$ cat config.mk
export PLATFORM = asap7
export DESIGN_NAME = pipeline_hazard_ctrl
export DESIGN_NICKNAME = d
export VERILOG_FILES = /design/src/rtl/pipeline_hazard_ctrl.sv
export SDC_FILE = /design/constraint.sdc
export NUM_CORES = 1
export LEC_CHECK = 0
export BUFFER_PORTS_ARGS = -buffer_cell BUFx2_ASAP7_75t_R
export CORE_MARGIN = 1
export CORE_UTILIZATION = 45
export CORNER = TC
export CTS_CLUSTER_DIAMETER = 8
export DETAILED_ROUTE_END_ITERATION = 6
export PLACE_DENSITY = 0.69
export SKIP_LAST_GASP = 1
export SLEW_MARGIN = 20
export SYNTH_ARGS = -nofsm -noshare
export SYNTH_HDL_FRONTEND = slang
export SYNTH_SLANG_ARGS = --single-unit
$ cat constraint.sdc
# times in ps, capacitances in fF
create_clock -name clk -period 367 [get_ports clk]
set_input_delay 73.4 -clock clk [delete_from_list [all_inputs] [get_ports clk]]
set_output_delay 73.4 -clock clk [all_outputs]
set_load 0.5 [all_outputs]
$ cat src/rtl/pipeline_hazard_ctrl.sv
// Stall/flush sequencer for the 5-stage pipeline: merges cache, jump-register,
// load-use and redirect requests into per-stage enables, runs the halt drain.
module pipeline_hazard_ctrl #(
  parameter int DRAIN_CYCLES = 3,
  parameter int CNT_W        = 16
) (
  input  logic             clk,
  input  logic             rst_n,
  input  logic             icache_stall,
  input  logic             dcache_stall,
  input  logic             stall_j,
  input  logic             stall_lu,
  input  logic             redirect,
  input  logic             halt,
  output logic             pc_en,
  output logic             ifid_en,
  output logic             ifid_flush,
  output logic             idex_en,
  output logic             idex_flush,
  output logic             exmem_en,
  output logic             memwb_en,
  output logic             done,
  output logic [CNT_W-1:0] mem_stall_cnt,
  output logic [CNT_W-1:0] haz_stall_cnt
);

  localparam int DCW = $clog2(DRAIN_CYCLES + 1);

  typedef enum logic [1:0] {
    RUN,
    DRAIN,
    HALTED
  } state_t;

  state_t         state;
  logic [DCW-1:0] drainCnt;
  logic           mem;
  logic           haz;

  assign mem = icache_stall | dcache_stall;
  assign haz = stall_j | stall_lu;

  always_comb begin
    // NOTE: every output gets a default first so no branch can infer a latch.
    pc_en      = 1'b0;
    ifid_en    = 1'b0;
    ifid_flush = 1'b0;
    idex_en    = 1'b0;
    idex_flush = 1'b0;
    exmem_en   = 1'b0;
    memwb_en   = 1'b0;
    case (state)
      RUN: begin
        if (mem) begin
          // whole pipe frozen
        end else if (haz) begin
          idex_en    = 1'b1;
          idex_flush = 1'b1;
          exmem_en   = 1'b1;
          memwb_en   = 1'b1;
        end else if (halt) begin
          idex_en  = 1'b1;
          exmem_en = 1'b1;
          memwb_en = 1'b1;
        end else begin
          pc_en      = 1'b1;
          ifid_en    = 1'b1;
          ifid_flush = redirect;
          idex_en    = 1'b1;
          exmem_en   = 1'b1;
          memwb_en   = 1'b1;
        end
      end
      DRAIN: begin
        // Front end stays frozen while bubbles push the halt out the back.
        if (!mem) begin
          idex_en    = 1'b1;
          idex_flush = 1'b1;
          exmem_en   = 1'b1;
          memwb_en   = 1'b1;
        end
      end
      default: begin
      end
    endcase
  end

  // NOTE: sequential state uses non-blocking assignments so all registers
  // update from the same pre-edge values.
  always_ff @(posedge clk or negedge rst_n) begin
    if (!rst_n) begin
      state         <= RUN;
      drainCnt      <= '0;
      done          <= 1'b0;
      mem_stall_cnt <= '0;
      haz_stall_cnt <= '0;
    end else begin
      case (state)
        RUN: begin
          if (!mem && !haz && halt) begin
            state    <= DRAIN;
            drainCnt <= DCW'(DRAIN_CYCLES);
          end
        end
        DRAIN: begin
          if (!mem) begin
            drainCnt <= drainCnt - 1'b1;
            if (drainCnt == DCW'(1)) begin
              state <= HALTED;
              done  <= 1'b1;
            end
          end
        end
        default: begin
        end
      endcase

      // Saturating performance counters; frozen once halted.
      if (state != HALTED && mem && mem_stall_cnt != '1)
        mem_stall_cnt <= mem_stall_cnt + 1'b1;
      if (state == RUN && haz && !mem && haz_stall_cnt != '1)
        haz_stall_cnt <= haz_stall_cnt + 1'b1;
    end
  end

endmodule

=== Yosys cells after proc, flatten, opt, wreduce, memory -nomap -nowiden ===
Cells that the tools add are included.

* $add $sub $neg: 3
* Eq/ne operators: 8
* Multiplexer cells: 20
* Bitwise operators: 3
* Reduce and logical (&&, ||, !) cells: 15

{| class="wikitable"
|+ Operator list
! cell !! number
|-
| $add A16 B1 Y16 const B || 2
|-
| $ne A16 B16 Y1 const B || 2
|-
| $mux W1 || 12
|-
| $mux W2 || 5
|-
| $ne A2 B2 Y1 const B || 4
|-
| $pmux W2 S2 || 2
|-
| $logic_and A1 B1 Y1 || 7
|-
| $reduce_and A3 Y1 || 2
|-
| $eq A2 B1 Y1 const B || 2
|-
| $reduce_and A4 Y1 || 1
|-
| $logic_not A1 Y1 || 2
|-
| $logic_not A2 Y1 || 1
|-
| $or A1 B1 Y1 || 2
|-
| $pmux W1 S2 || 1
|-
| $reduce_bool A2 Y1 || 1
|-
| $reduce_or A2 Y1 || 1
|-
| $sub A2 B1 Y2 const B || 1
|-
| $not A1 Y1 || 1
|}

* Register bits after elaboration: 37
* Bits of input ports: 8
* Output and inout port bits: 40
* Logic and storage cells: 54

=== Depth between registers and ports, before layout ===
Gate-level depths: netlist of the first run.

* Depth after elaboration: 6
* Mapped depth: 5
* Depth with buffers taken out: 4

=== Worst setup path after synthesis of the first run ===
OpenSTA, ideal clock, no wires.

* Path type: register -> register
* Start point: reg mem_stall_cnt[1]
* End point: reg mem_stall_cnt[13]
* Library setup time: 27.2 ps
* Arrival time: 258.4 ps
* Data required time: 339.8 ps
* Slack: 81.5 ps
* Cell stages (with the launch flop): 5
* Path buffers: 0
* Clock period less this slack: 285.5 ps
* Path through: DFFASRHQNx1 OR5x1 OR3x1 OR4x1 OAI22x1

* Cells in the longest elaborated chain, start to end: 2
* Elaborated cells on any way between the ends: 3
* Those cells by class: add/sub (1); eq/ne (1); reduce/logical (1)

{| class="wikitable"
|+ Ends and longest elaborated chain
! item !! RTL line !! source
|-
| from (decl) || 23 || <nowiki>output logic [CNT_W-1:0] mem_stall_cnt,</nowiki>
|-
| from (signal assigned) || 120 || <nowiki>mem_stall_cnt <= mem_stall_cnt + 1'b1;</nowiki>
|-
| parallel branches: the longest is 2 deep, another holds $add A16 B1 Y16 || n/a ||
|}

Parallel ways; which one is timed is not known.
A chain may end at the register's enable or synchronous reset.

=== Worst setup path after layout of the first run ===
* Start point: reg state[1]
* End point: out ifid_flush

* Cells in the longest elaborated chain, start to end: 2

{| class="wikitable"
|+ Ends and longest elaborated chain
! item !! RTL line !! source
|-
| from (decl) || 35 || <nowiki>state_t state;</nowiki>
|-
| from (signal assigned) || 92 || <nowiki>state <= RUN;</nowiki>
|-
| from (signal assigned) || 101 || <nowiki>state <= DRAIN;</nowiki>
|-
| from (signal assigned) || 109 || <nowiki>state <= HALTED;</nowiki>
|-
| $logic_not A2 Y1 || 52 || <nowiki>case (state)</nowiki>
|-
| $mux W1 || 52 ||
|-
| to (decl) || 17 || <nowiki>output logic ifid_flush,</nowiki>
|}

No other way between the ends.

==> results of run 1 <==
## cell type report
class | instances | area, µm²
multi-input combinational | 121 | 13.9
clock inverter | 2 | 0.146
fill | 401 | 28.6
tap | 60 | 1.75
inverter | 44 | 1.94
sequential | 37 | 14.0
clock buffer | 6 | 0.569
timing repair buffer | 48 | 3.51
tie | 37 | 1.62
## synthesized netlist by cell type
cell and instances:
INVx2 1, AO22x1 1, OA21x2 7, INVx1 43
AND5x1 2, OA211x2 4, AOI21x1 4, NAND2x1 2
OR3x1 12, OR4x1 12, OAI22x1 1, AND4x1 9
AOI211x1 2, TIEHIx1 1, XNOR2x1 4, DFFASRHQNx1 37
AO21x1 5, AND2x2 3, OR2x2 3, NOR2x1 13
BUFx2 6, OA31x2 1, OR5x1 7, OAI21x1 4
NOR3x1 4, BUFx6f 1, AND3x1 4, XNOR2x2 17
## state kept, by name, indices dropped and copies added (netlist names)
signal and cells:
drainCnt 2, done 1, state 2, haz_stall_cnt 16
mem_stall_cnt 16
## power breakdown
part | switching (mW) | internal [mW] | total (mW)
registers | 0.0273 | 0.124 | 0.151
clock network | 0.0415 | 0.0275 | 0.0690
logic | 0.0336 | 0.0543 | 0.0879
total | 0.102 | 0.206 | 0.308
## cell families (layout without fill, tap and decap cells)
family                 Yosys count  count (layout)  synth area share [%]
AO/OA/AOI/OAI                   29              29                  11.1
buffers and inverters           51             100                  8.27
other                            1              37                 0.143
AND/OR/NAND/NOR                 71              71                  23.2
flip-flops                      37              37                  46.0
XOR/XNOR                        21              21                  11.2
## through the flow
stage	hold slack (ps)	setup slack [ps]	utilization, %
after floorplan	52.2	81.5	-
after global placement	56.0	57.5	55.6
after detailed placement	56.4	54.9	55.6
after CTS	43.8	36.2	56.7
after global routing	43.6	26.7	56.7
final	42.6	37.6	56.7
## worst max path at each step
stage | from | endpoint | slack [ps] | depth (start not counted)
global placement | icache_stall | ifid_flush | 58 | 6
floorplan | mem_stall_cnt[1] | mem_stall_cnt[13] | 81 | 4
global route | state[1] | ifid_flush | 27 | 4
detailed placement | icache_stall | ifid_flush | 55 | 6
finish | state[1] | ifid_flush | 38 | 4
CTS | state[1] | ifid_flush | 36 | 4
## worst max-delay path, stage by stage, from the launching register on
cell,delay [ps]
DFFASRHQNx1,85
AND2x2,37
AND4x1,40
AND2x2,24
BUFx2,17
## layer usage
metal / vias up / part of all wire [%] / global-route usage [%]
M1: 830 / - / -
M2: 1153 / 39 / 14.7
M3: 105 / 47 / 12.8
M4: 38 / 8.2 / 2.60
M5: 0 / 5.1 / 2.34
M6: 0 / 0 / 0
M7: - / 0 / 0
==> impl_metrics.py, run 1 <==
metrics = {
    "run_status": {
        "status": "complete, no violations",
    },
    "drt": {
        "first_iter_violations": 32,
        "vias": 2126,
        "wl_per_cell_um": 1.50,
        "ant_nets": 0,
        "drcViolationCount": 0,
        "dr_wl_m3_um": 253,
        "wl_m4_um": 44,
        "m2Wirelength_um": 208,
        "vias_per_cell": 5.99,
        "first_pass_iters": 4,
        "totalWireLength_um": 534,
    },
    "hold_path": {
        "hold_class": "input pin to async pin",
    },
    "timing": {
        "finalSetupViolations": 0,
        "fin_skew_ps": 6.42,
        "drv_slew": 0,
        "fmax_ghz": 3.04,
        "finalCritPeriodShare_pct": 89.8,
        "min_period_ps": 329,
        "rsz0062_at_grt": "no",
        "hold_viol": 0,
        "slew_headroom_pct": 48.8,
        "setup-tns-final_ps": 0,
        "worst_slew_pin_slew_ps": 164,
    },
    "finish": {
        "fin_nets": 302,
        "stdcell_area_um2": 37.5,
        "area_growth_pct": 22.9,
        "most-common-layout-cells": "52 x BUFx2, 43 x INVx1, 37 x DFFASRHQNx1, 37 x TIEHIx1, 17 x XNOR2x2",
        "drive_gt1_share_pct": 31.2,
        "final_common_cell": "BUFx2",
        "num_antenna_cells": 0,
        "fin_cells": 355,
    },
    "cts": {
        "post-cts-setup-buffer-count": 0,
        "numCtsBuffers": 5,
        "h-tree-depth": 2,
        "tritoncts": "done",
        "cts_root_buf": "BUFx2",
        "clk_path_buf_depth": 2,
        "path_clk_slew_ps": 39,
        "clk_latency_ps": 54,
        "cts_hold_buf": 0,
        "cts_sinks": 37,
        "cts_resized": 0,
    },
    "yosys": {
        "yosys_register_bits": 37,
        "yosysWarnings": 1,
        "syn-instance-count": 210,
        "synth_area_per_cell_um2": 0.145,
        "yosys-top-cells-area": "DFFASRHQNx1 46%, XNOR2x2 8.9%, INVx1 6.2%",
        "synth.top_cell.area_share_pct": 46.0,
        "synth_largest_area_cell": "DFFASRHQNx1",
        "yosysUniqueCellTypes": 28,
        "syn_area_um2": 30.5,
        "ys_seq_area_share_pct": 46.0,
    },
    "run": {
        "max-cap-violations": 0,
    },
    "setup_path": {
        "crit_type": "register to output pin",
        "cp.required_ps": 294,
        "worstSetupEndpointType": "output pin",
        "reg2reg_depth": 4,
        "cp_max_fo": 7,
        "worstReg2RegStart": "haz_stall_cnt[4]",
        "r2r-end": "haz_stall_cnt[14]",
        "arrival_ps": 256,
        "startpoint_type": "register",
        "reg2reg_slack_ps": 62,
    },
    "placed_design": {
        "dpl.cell_count": 347,
        "place_area_um2": 36.7,
        "post-dp-hpwl_um": 411,
        "numPortBuffers": 47,
        "gp_congestion": 0.529,
    },
    "global_routing": {
        "grt_pass1_wl_um": 885,
        "grt_pass1_vias": 2005,
        "grt_overflow": 0,
        "grt_usage_pct": 6.61,
        "grt_max_degree": 38,
    },
    "die": {
        "die_area_um2": 105,
        "ioPinCount": 48,
        "initial_utilization_pct": 46.2,
        "die_y_um": 10.2,
        "core_area_um2": 66.0,
        "num_rows": 30,
        "die_w_um": 10.2,
    },
    "pwr": {
        "leakage_nw": 26.6,
        "power_uw": 308,
        "max-vdd-ir-drop_mv": 2.58,
        "powerDensity_mw_per_mm2": 8230,
    },
}
No activity file was read; power rests on OpenSTA's default activity.
==> inputs of run 2 (changes only) <==
Settings changed: GPL_TIMING_DRIVEN set to 0, RECOVER_POWER set to 100.
==> impl_metrics.py, run 2 (synthesis results as in run 1) <==
metrics = {
    "run": {
        "max-cap-violations": 0,
    },
    "placed_design": {
        "numPortBuffers": 47,
        "post-dp-hpwl_um": 406,
        "dpl.cell_count": 353,
        "place_area_um2": 37.2,
        "gp_congestion": 0.516,
    },
    "timing": {
        "setup-tns-final_ps": 0,
        "rsz0062_at_grt": "no",
        "fmax_ghz": 3.05,
        "hold_viol": 0,
        "hold_ws_ps": 42.5,
        "worst_slew_pin_slew_ps": 158,
        "min_period_ps": 328,
        "drv_slew": 0,
        "finalSetupViolations": 0,
        "finalCritPeriodShare_pct": 89.3,
        "fin_skew_ps": 5.27,
        "slew_headroom_pct": 50.7,
    },
    "finish": {
        "final_common_cell": "BUFx2",
        "drive_gt1_share_pct": 32.2,
        "fill_cells": 399,
        "num_antenna_cells": 0,
        "most-common-layout-cells": "59 x BUFx2, 44 x INVx1, 37 x DFFASRHQNx1, 37 x TIEHIx1, 17 x XNOR2x2",
        "fin_nets": 308,
        "reg_top3": "haz_stall_cnt: 16 flops, mem_stall_cnt: 16 flops",
        "area_growth_pct": 24.2,
        "fin_cells": 361,
        "final_util_pct": 57.3,
        "stdcell_area_um2": 37.8,
    },
    "global_routing": {
        "grt_max_degree": 38,
        "grt_pass1_vias": 2009,
        "grt_usage_pct": 6.63,
        "grt_pass1_wl_um": 884,
        "grt_overflow": 0,
    },
    "drt": {
        "first_pass_iters": 3,
        "wl_per_cell_um": 1.48,
        "vias_per_cell": 5.88,
        "drcViolationCount": 0,
        "first_iter_violations": 44,
        "totalWireLength_um": 533,
        "ant_nets": 0,
        "vias": 2123,
    },
    "setup_path": {
        "cp_max_fo": 7,
        "r2r-end": "mem_stall_cnt[13]",
        "arrival_ps": 254,
        "startpoint_type": "register",
        "crit_start": "state[1]",
        "crit_type": "register to output pin",
        "cp_common_cell": "AND2x2",
        "reg2reg_depth": 4,
        "crit_chain": "AND2x2 -> AND4x1 -> AND2x2 -> BUFx2",
        "cp.required_ps": 294,
        "reg2reg_slack_ps": 60,
        "worstSetupEndpointType": "output pin",
        "worstReg2RegStart": "mem_stall_cnt[1]",
        "max_stage_delay_ps": 82,
        "cpMaxStageDelayCell": "DFFASRHQNx1",
    },
    "cts": {
        "path_clk_slew_ps": 38,
        "post-cts-setup-buffer-count": 0,
        "cts_hold_buf": 0,
        "cts_root_buf": "BUFx2",
        "cts_resized": 0,
        "clk_path_buf_depth": 2,
        "clk_latency_ps": 54,
        "numCtsBuffers": 5,
        "h-tree-depth": 2,
        "cts_sinks": 37,
        "tritoncts": "done",
    },
    "pwr": {
        "seqPwrFrac_pct": 49.4,
        "max-vdd-ir-drop_mv": 2.57,
        "power.internal_uw": 204,
        "power_frac_comb_pct": 28.7,
        "leakage_nw": 27.2,
        "clockPowerShare_pct": 21.9,
        "powerDensity_mw_per_mm2": 8110,
        "netSwitchingFraction_pct": 33.6,
        "switching_power_uw": 103,
    },
    "die": {
        "initial_utilization_pct": 46.2,
        "ioPinCount": 48,
        "core_area_um2": 66.0,
        "die_w_um": 10.2,
        "die_y_um": 10.2,
        "num_rows": 30,
        "die_area_um2": 105,
    },
    "hold_path": {
        "hold_class": "input pin to async pin",
    },
    "run_status": {
        "status": "complete, no violations",
    },
}
-- run 2: worst max path at each step --
stage / to / slack [ps] / cells after the start
6_report: ifid_flush / 39 / 4
5_1_grt: ifid_flush / 27 / 4
4_1_cts: ifid_flush / 34 / 4
3_5_place_dp: ifid_flush / 53 / 6
3_3_place_gp: ifid_flush / 54 / 6
2_1_floorplan: mem_stall_cnt[13] / 81 / 4
-- run 2: power groups by stage --
stage                     clock network, mW  registers [mW]  logic (mW)
after CTS                            0.0684           0.152      0.0891
final                                0.0673           0.152      0.0880
after floorplan                           0           0.151      0.0610
after global placement                    0           0.155      0.0883
after global routing                 0.0715           0.154      0.0933
after detailed placement                  0           0.155      0.0891
-- run 2: per-layer routing --
layer  share of wire [%]  GRT usage, %  wire (µm)  up-vias
M7                     0             0          0        -
M6                     0             0          0        0
M5                   6.0          2.67         32        0
M4                   8.6          2.60         46       36
M3                    46          12.2        243      107
M2                    39          15.2        210     1138
M1                     -             -          -      842
-- run 2: worst max-delay path: cells and delay by family (launching register included) --
kind | cells | cell delay, ps
buffers and inverters | 1 | 17
flip-flops | 1 | 82
AND/OR/NAND/NOR | 3 | 101
-- run 2: area by class of cell --
cell class,count,area (µm²),area share (%)
plain buffers,7,0.510,1.35
well taps,60,1.75,4.62
clock inverters,2,0.160,0.424
flip-flops and latches,37,14.0,37.1
multi-input cells,121,13.9,36.7
repair buffers,47,3.43,9.05
tie cells,37,1.62,4.28
clock buffers,6,0.539,1.43
inverters,44,1.92,5.08
-- run 2: stage by stage --
stage,setup slack (ps),power [mW]
floorplan,81.5,0.212
global placement,53.7,0.243
detailed placement,52.5,0.244
CTS,33.7,0.309
global route,27.4,0.318
finish,39.3,0.307
==> inputs of run 3 (changes only) <==
Settings changed: PLACE_DENSITY 0.69 to unset, PLACE_DENSITY_LB_ADDON set to 0.15.
Clock period 367 ps to 370 ps, I/O delays scaled along.
==> impl_metrics.py, run 3 (synthesis results as in run 1) <==
metrics = {
    "run_status": {
        "status": "complete, no violations",
    },
    "timing": {
        "fin_skew_ps": 6.16,
        "rsz0062_at_grt": "no",
        "worst_slew_pin_slew_ps": 159,
        "hold_viol": 0,
        "min_period_ps": 327,
        "fmax_ghz": 3.06,
        "drv_slew": 0,
        "finalCritPeriodShare_pct": 88.3,
        "slew_headroom_pct": 50.3,
        "finalSetupViolations": 0,
        "setup-tns-final_ps": 0,
    },
    "pwr": {
        "switching_power_uw": 99.3,
        "netSwitchingFraction_pct": 31.5,
        "power_frac_comb_pct": 27.5,
        "power.internal_uw": 216,
        "max-vdd-ir-drop_mv": 2.35,
        "seqPwrFrac_pct": 47.9,
        "powerDensity_mw_per_mm2": 8300,
        "clockPowerShare_pct": 24.6,
        "leakage_nw": 27.5,
    },
    "cts": {
        "clk_latency_ps": 53,
        "cts_sinks": 37,
        "h-tree-depth": 2,
        "cts_hold_buf": 0,
        "clk_path_buf_depth": 2,
        "cts_resized": 0,
        "path_clk_slew_ps": 35,
        "cts_root_buf": "BUFx2",
        "post-cts-setup-buffer-count": 0,
        "numCtsBuffers": 5,
        "tritoncts": "done",
    },
    "drt": {
        "ant_nets": 0,
        "first_pass_iters": 3,
        "wl_m4_um": 40,
        "dr_wl_m3_um": 248,
        "vias_per_cell": 5.98,
        "totalWireLength_um": 535,
        "first_iter_violations": 18,
        "drcViolationCount": 0,
        "top_layer_used": "M5",
        "m2Wirelength_um": 220,
        "wl_per_cell_um": 1.48,
        "vias": 2157,
    },
    "placed_design": {
        "numPortBuffers": 47,
        "gp_congestion": 0.535,
        "dpl.cell_count": 353,
        "post-dp-hpwl_um": 408,
    },
    "setup_path": {
        "crit_family": "simple AND/OR/NAND/NOR gates",
        "r2r-end": "haz_stall_cnt[14]",
        "worstReg2RegStart": "haz_stall_cnt[1]",
        "worstSetupEndpointType": "output pin",
        "reg2reg_slack_ps": 62,
        "cp.required_ps": 296,
        "startpoint_type": "register",
        "cp_max_fo": 7,
        "reg2reg_depth": 5,
        "worstPathBufferInverterCount": 1,
        "crit_type": "register to output pin",
        "cpMaxStageDelayCell": "DFFASRHQNx1",
        "crit_chain": "AND2x2 -> AND4x1 -> AND2x2 -> BUFx2",
        "arrival_ps": 253,
        "max_stage_delay_ps": 82,
        "cp_common_cell": "AND2x2",
    },
    "die": {
        "core_area_um2": 66.0,
        "die_y_um": 10.2,
        "die_area_um2": 105,
        "initial_utilization_pct": 46.2,
        "ioPinCount": 48,
        "num_rows": 30,
        "die_w_um": 10.2,
    },
    "finish": {
        "drive_gt1_share_pct": 32.2,
        "fin_nets": 308,
        "fill_cells": 378,
        "final_common_cell": "BUFx2",
        "num_antenna_cells": 0,
        "reg_top3": "haz_stall_cnt: 16 flops, mem_stall_cnt: 16 flops",
        "most-common-layout-cells": "60 x BUFx2, 44 x INVx1, 37 x DFFASRHQNx1, 37 x TIEHIx1, 17 x XNOR2x2",
        "area_growth_pct": 24.6,
        "fin_cells": 361,
    },
    "global_routing": {
        "grt_usage_pct": 6.52,
        "grt_overflow": 0,
        "grt_pass1_vias": 1991,
        "grt_pass1_wl_um": 876,
        "grt_max_degree": 38,
    },
    "hold_path": {
        "hold_class": "input pin to async pin",
    },
    "run": {
        "max-cap-violations": 0,
    },
}
-- run 3: changes by cell type in the layout (fill, tap and decap cells not counted) --
| cell | change |
|---|---|
| INVx4 | -1 |
| INVx3 | -1 |
| BUFx2 | +1 |
| BUFx8 | -1 |
| BUFx10 | +2 |
-- run 3: metrics by stage --
stage | setup WS [ps] | cell area [µm²] | utilization, % | hold WS (ps) | power [mW]
after floorplan | 84.5 | 32.1 | - | 52.8 | 0.211
after global placement | 55.4 | 37.2 | 56.4 | 55.7 | 0.241
after detailed placement | 54.7 | 37.2 | 56.4 | 55.8 | 0.242
after CTS | 38.2 | 38.1 | 57.7 | 46.3 | 0.319
after global routing | 33.2 | 38.0 | 57.5 | 47.9 | 0.328
final | 43.4 | 38.0 | 57.5 | 45.3 | 0.315
-- run 3: worst max path at each step --
stage | cells past startpoint | startpoint | endpoint | slack [ps]
2_1_floorplan | 4 | mem_stall_cnt[1] | mem_stall_cnt[13] | 84
3_3_place_gp | 6 | icache_stall | ifid_flush | 55
3_5_place_dp | 6 | icache_stall | ifid_flush | 55
4_1_cts | 4 | state[1] | ifid_flush | 38
5_1_grt | 4 | state[1] | ifid_flush | 33
6_report | 4 | state[1] | ifid_flush | 43
-- run 3: area by class of cell --
type	count	area [µm²]	share of cell area [%]
flip-flops and latches	37	14.0	36.9
multi-input cells	121	13.9	36.6
repair buffers	47	3.43	9.02
inverters	44	1.92	5.07
well taps	60	1.75	4.60
tie cells	37	1.62	4.26
clock buffers	8	0.846	2.23
plain buffers	7	0.510	1.34
-- run 3: power by group through the flow --
stage / clock network, mW / logic [mW] / registers [mW]
after detailed placement: 0 / 0.0880 / 0.154
after global placement: 0 / 0.0873 / 0.154
after floorplan: 0 / 0.0605 / 0.150
after global routing: 0.0826 / 0.0920 / 0.153
after CTS: 0.0798 / 0.0880 / 0.151
final: 0.0776 / 0.0866 / 0.151
-- run 3: metal layers --
metal	track usage, %	up-vias
M7	0	-
M6	0	0
M1	-	841
M4	2.76	31
M5	2.04	0
M3	12.0	99
M2	15.3	1186
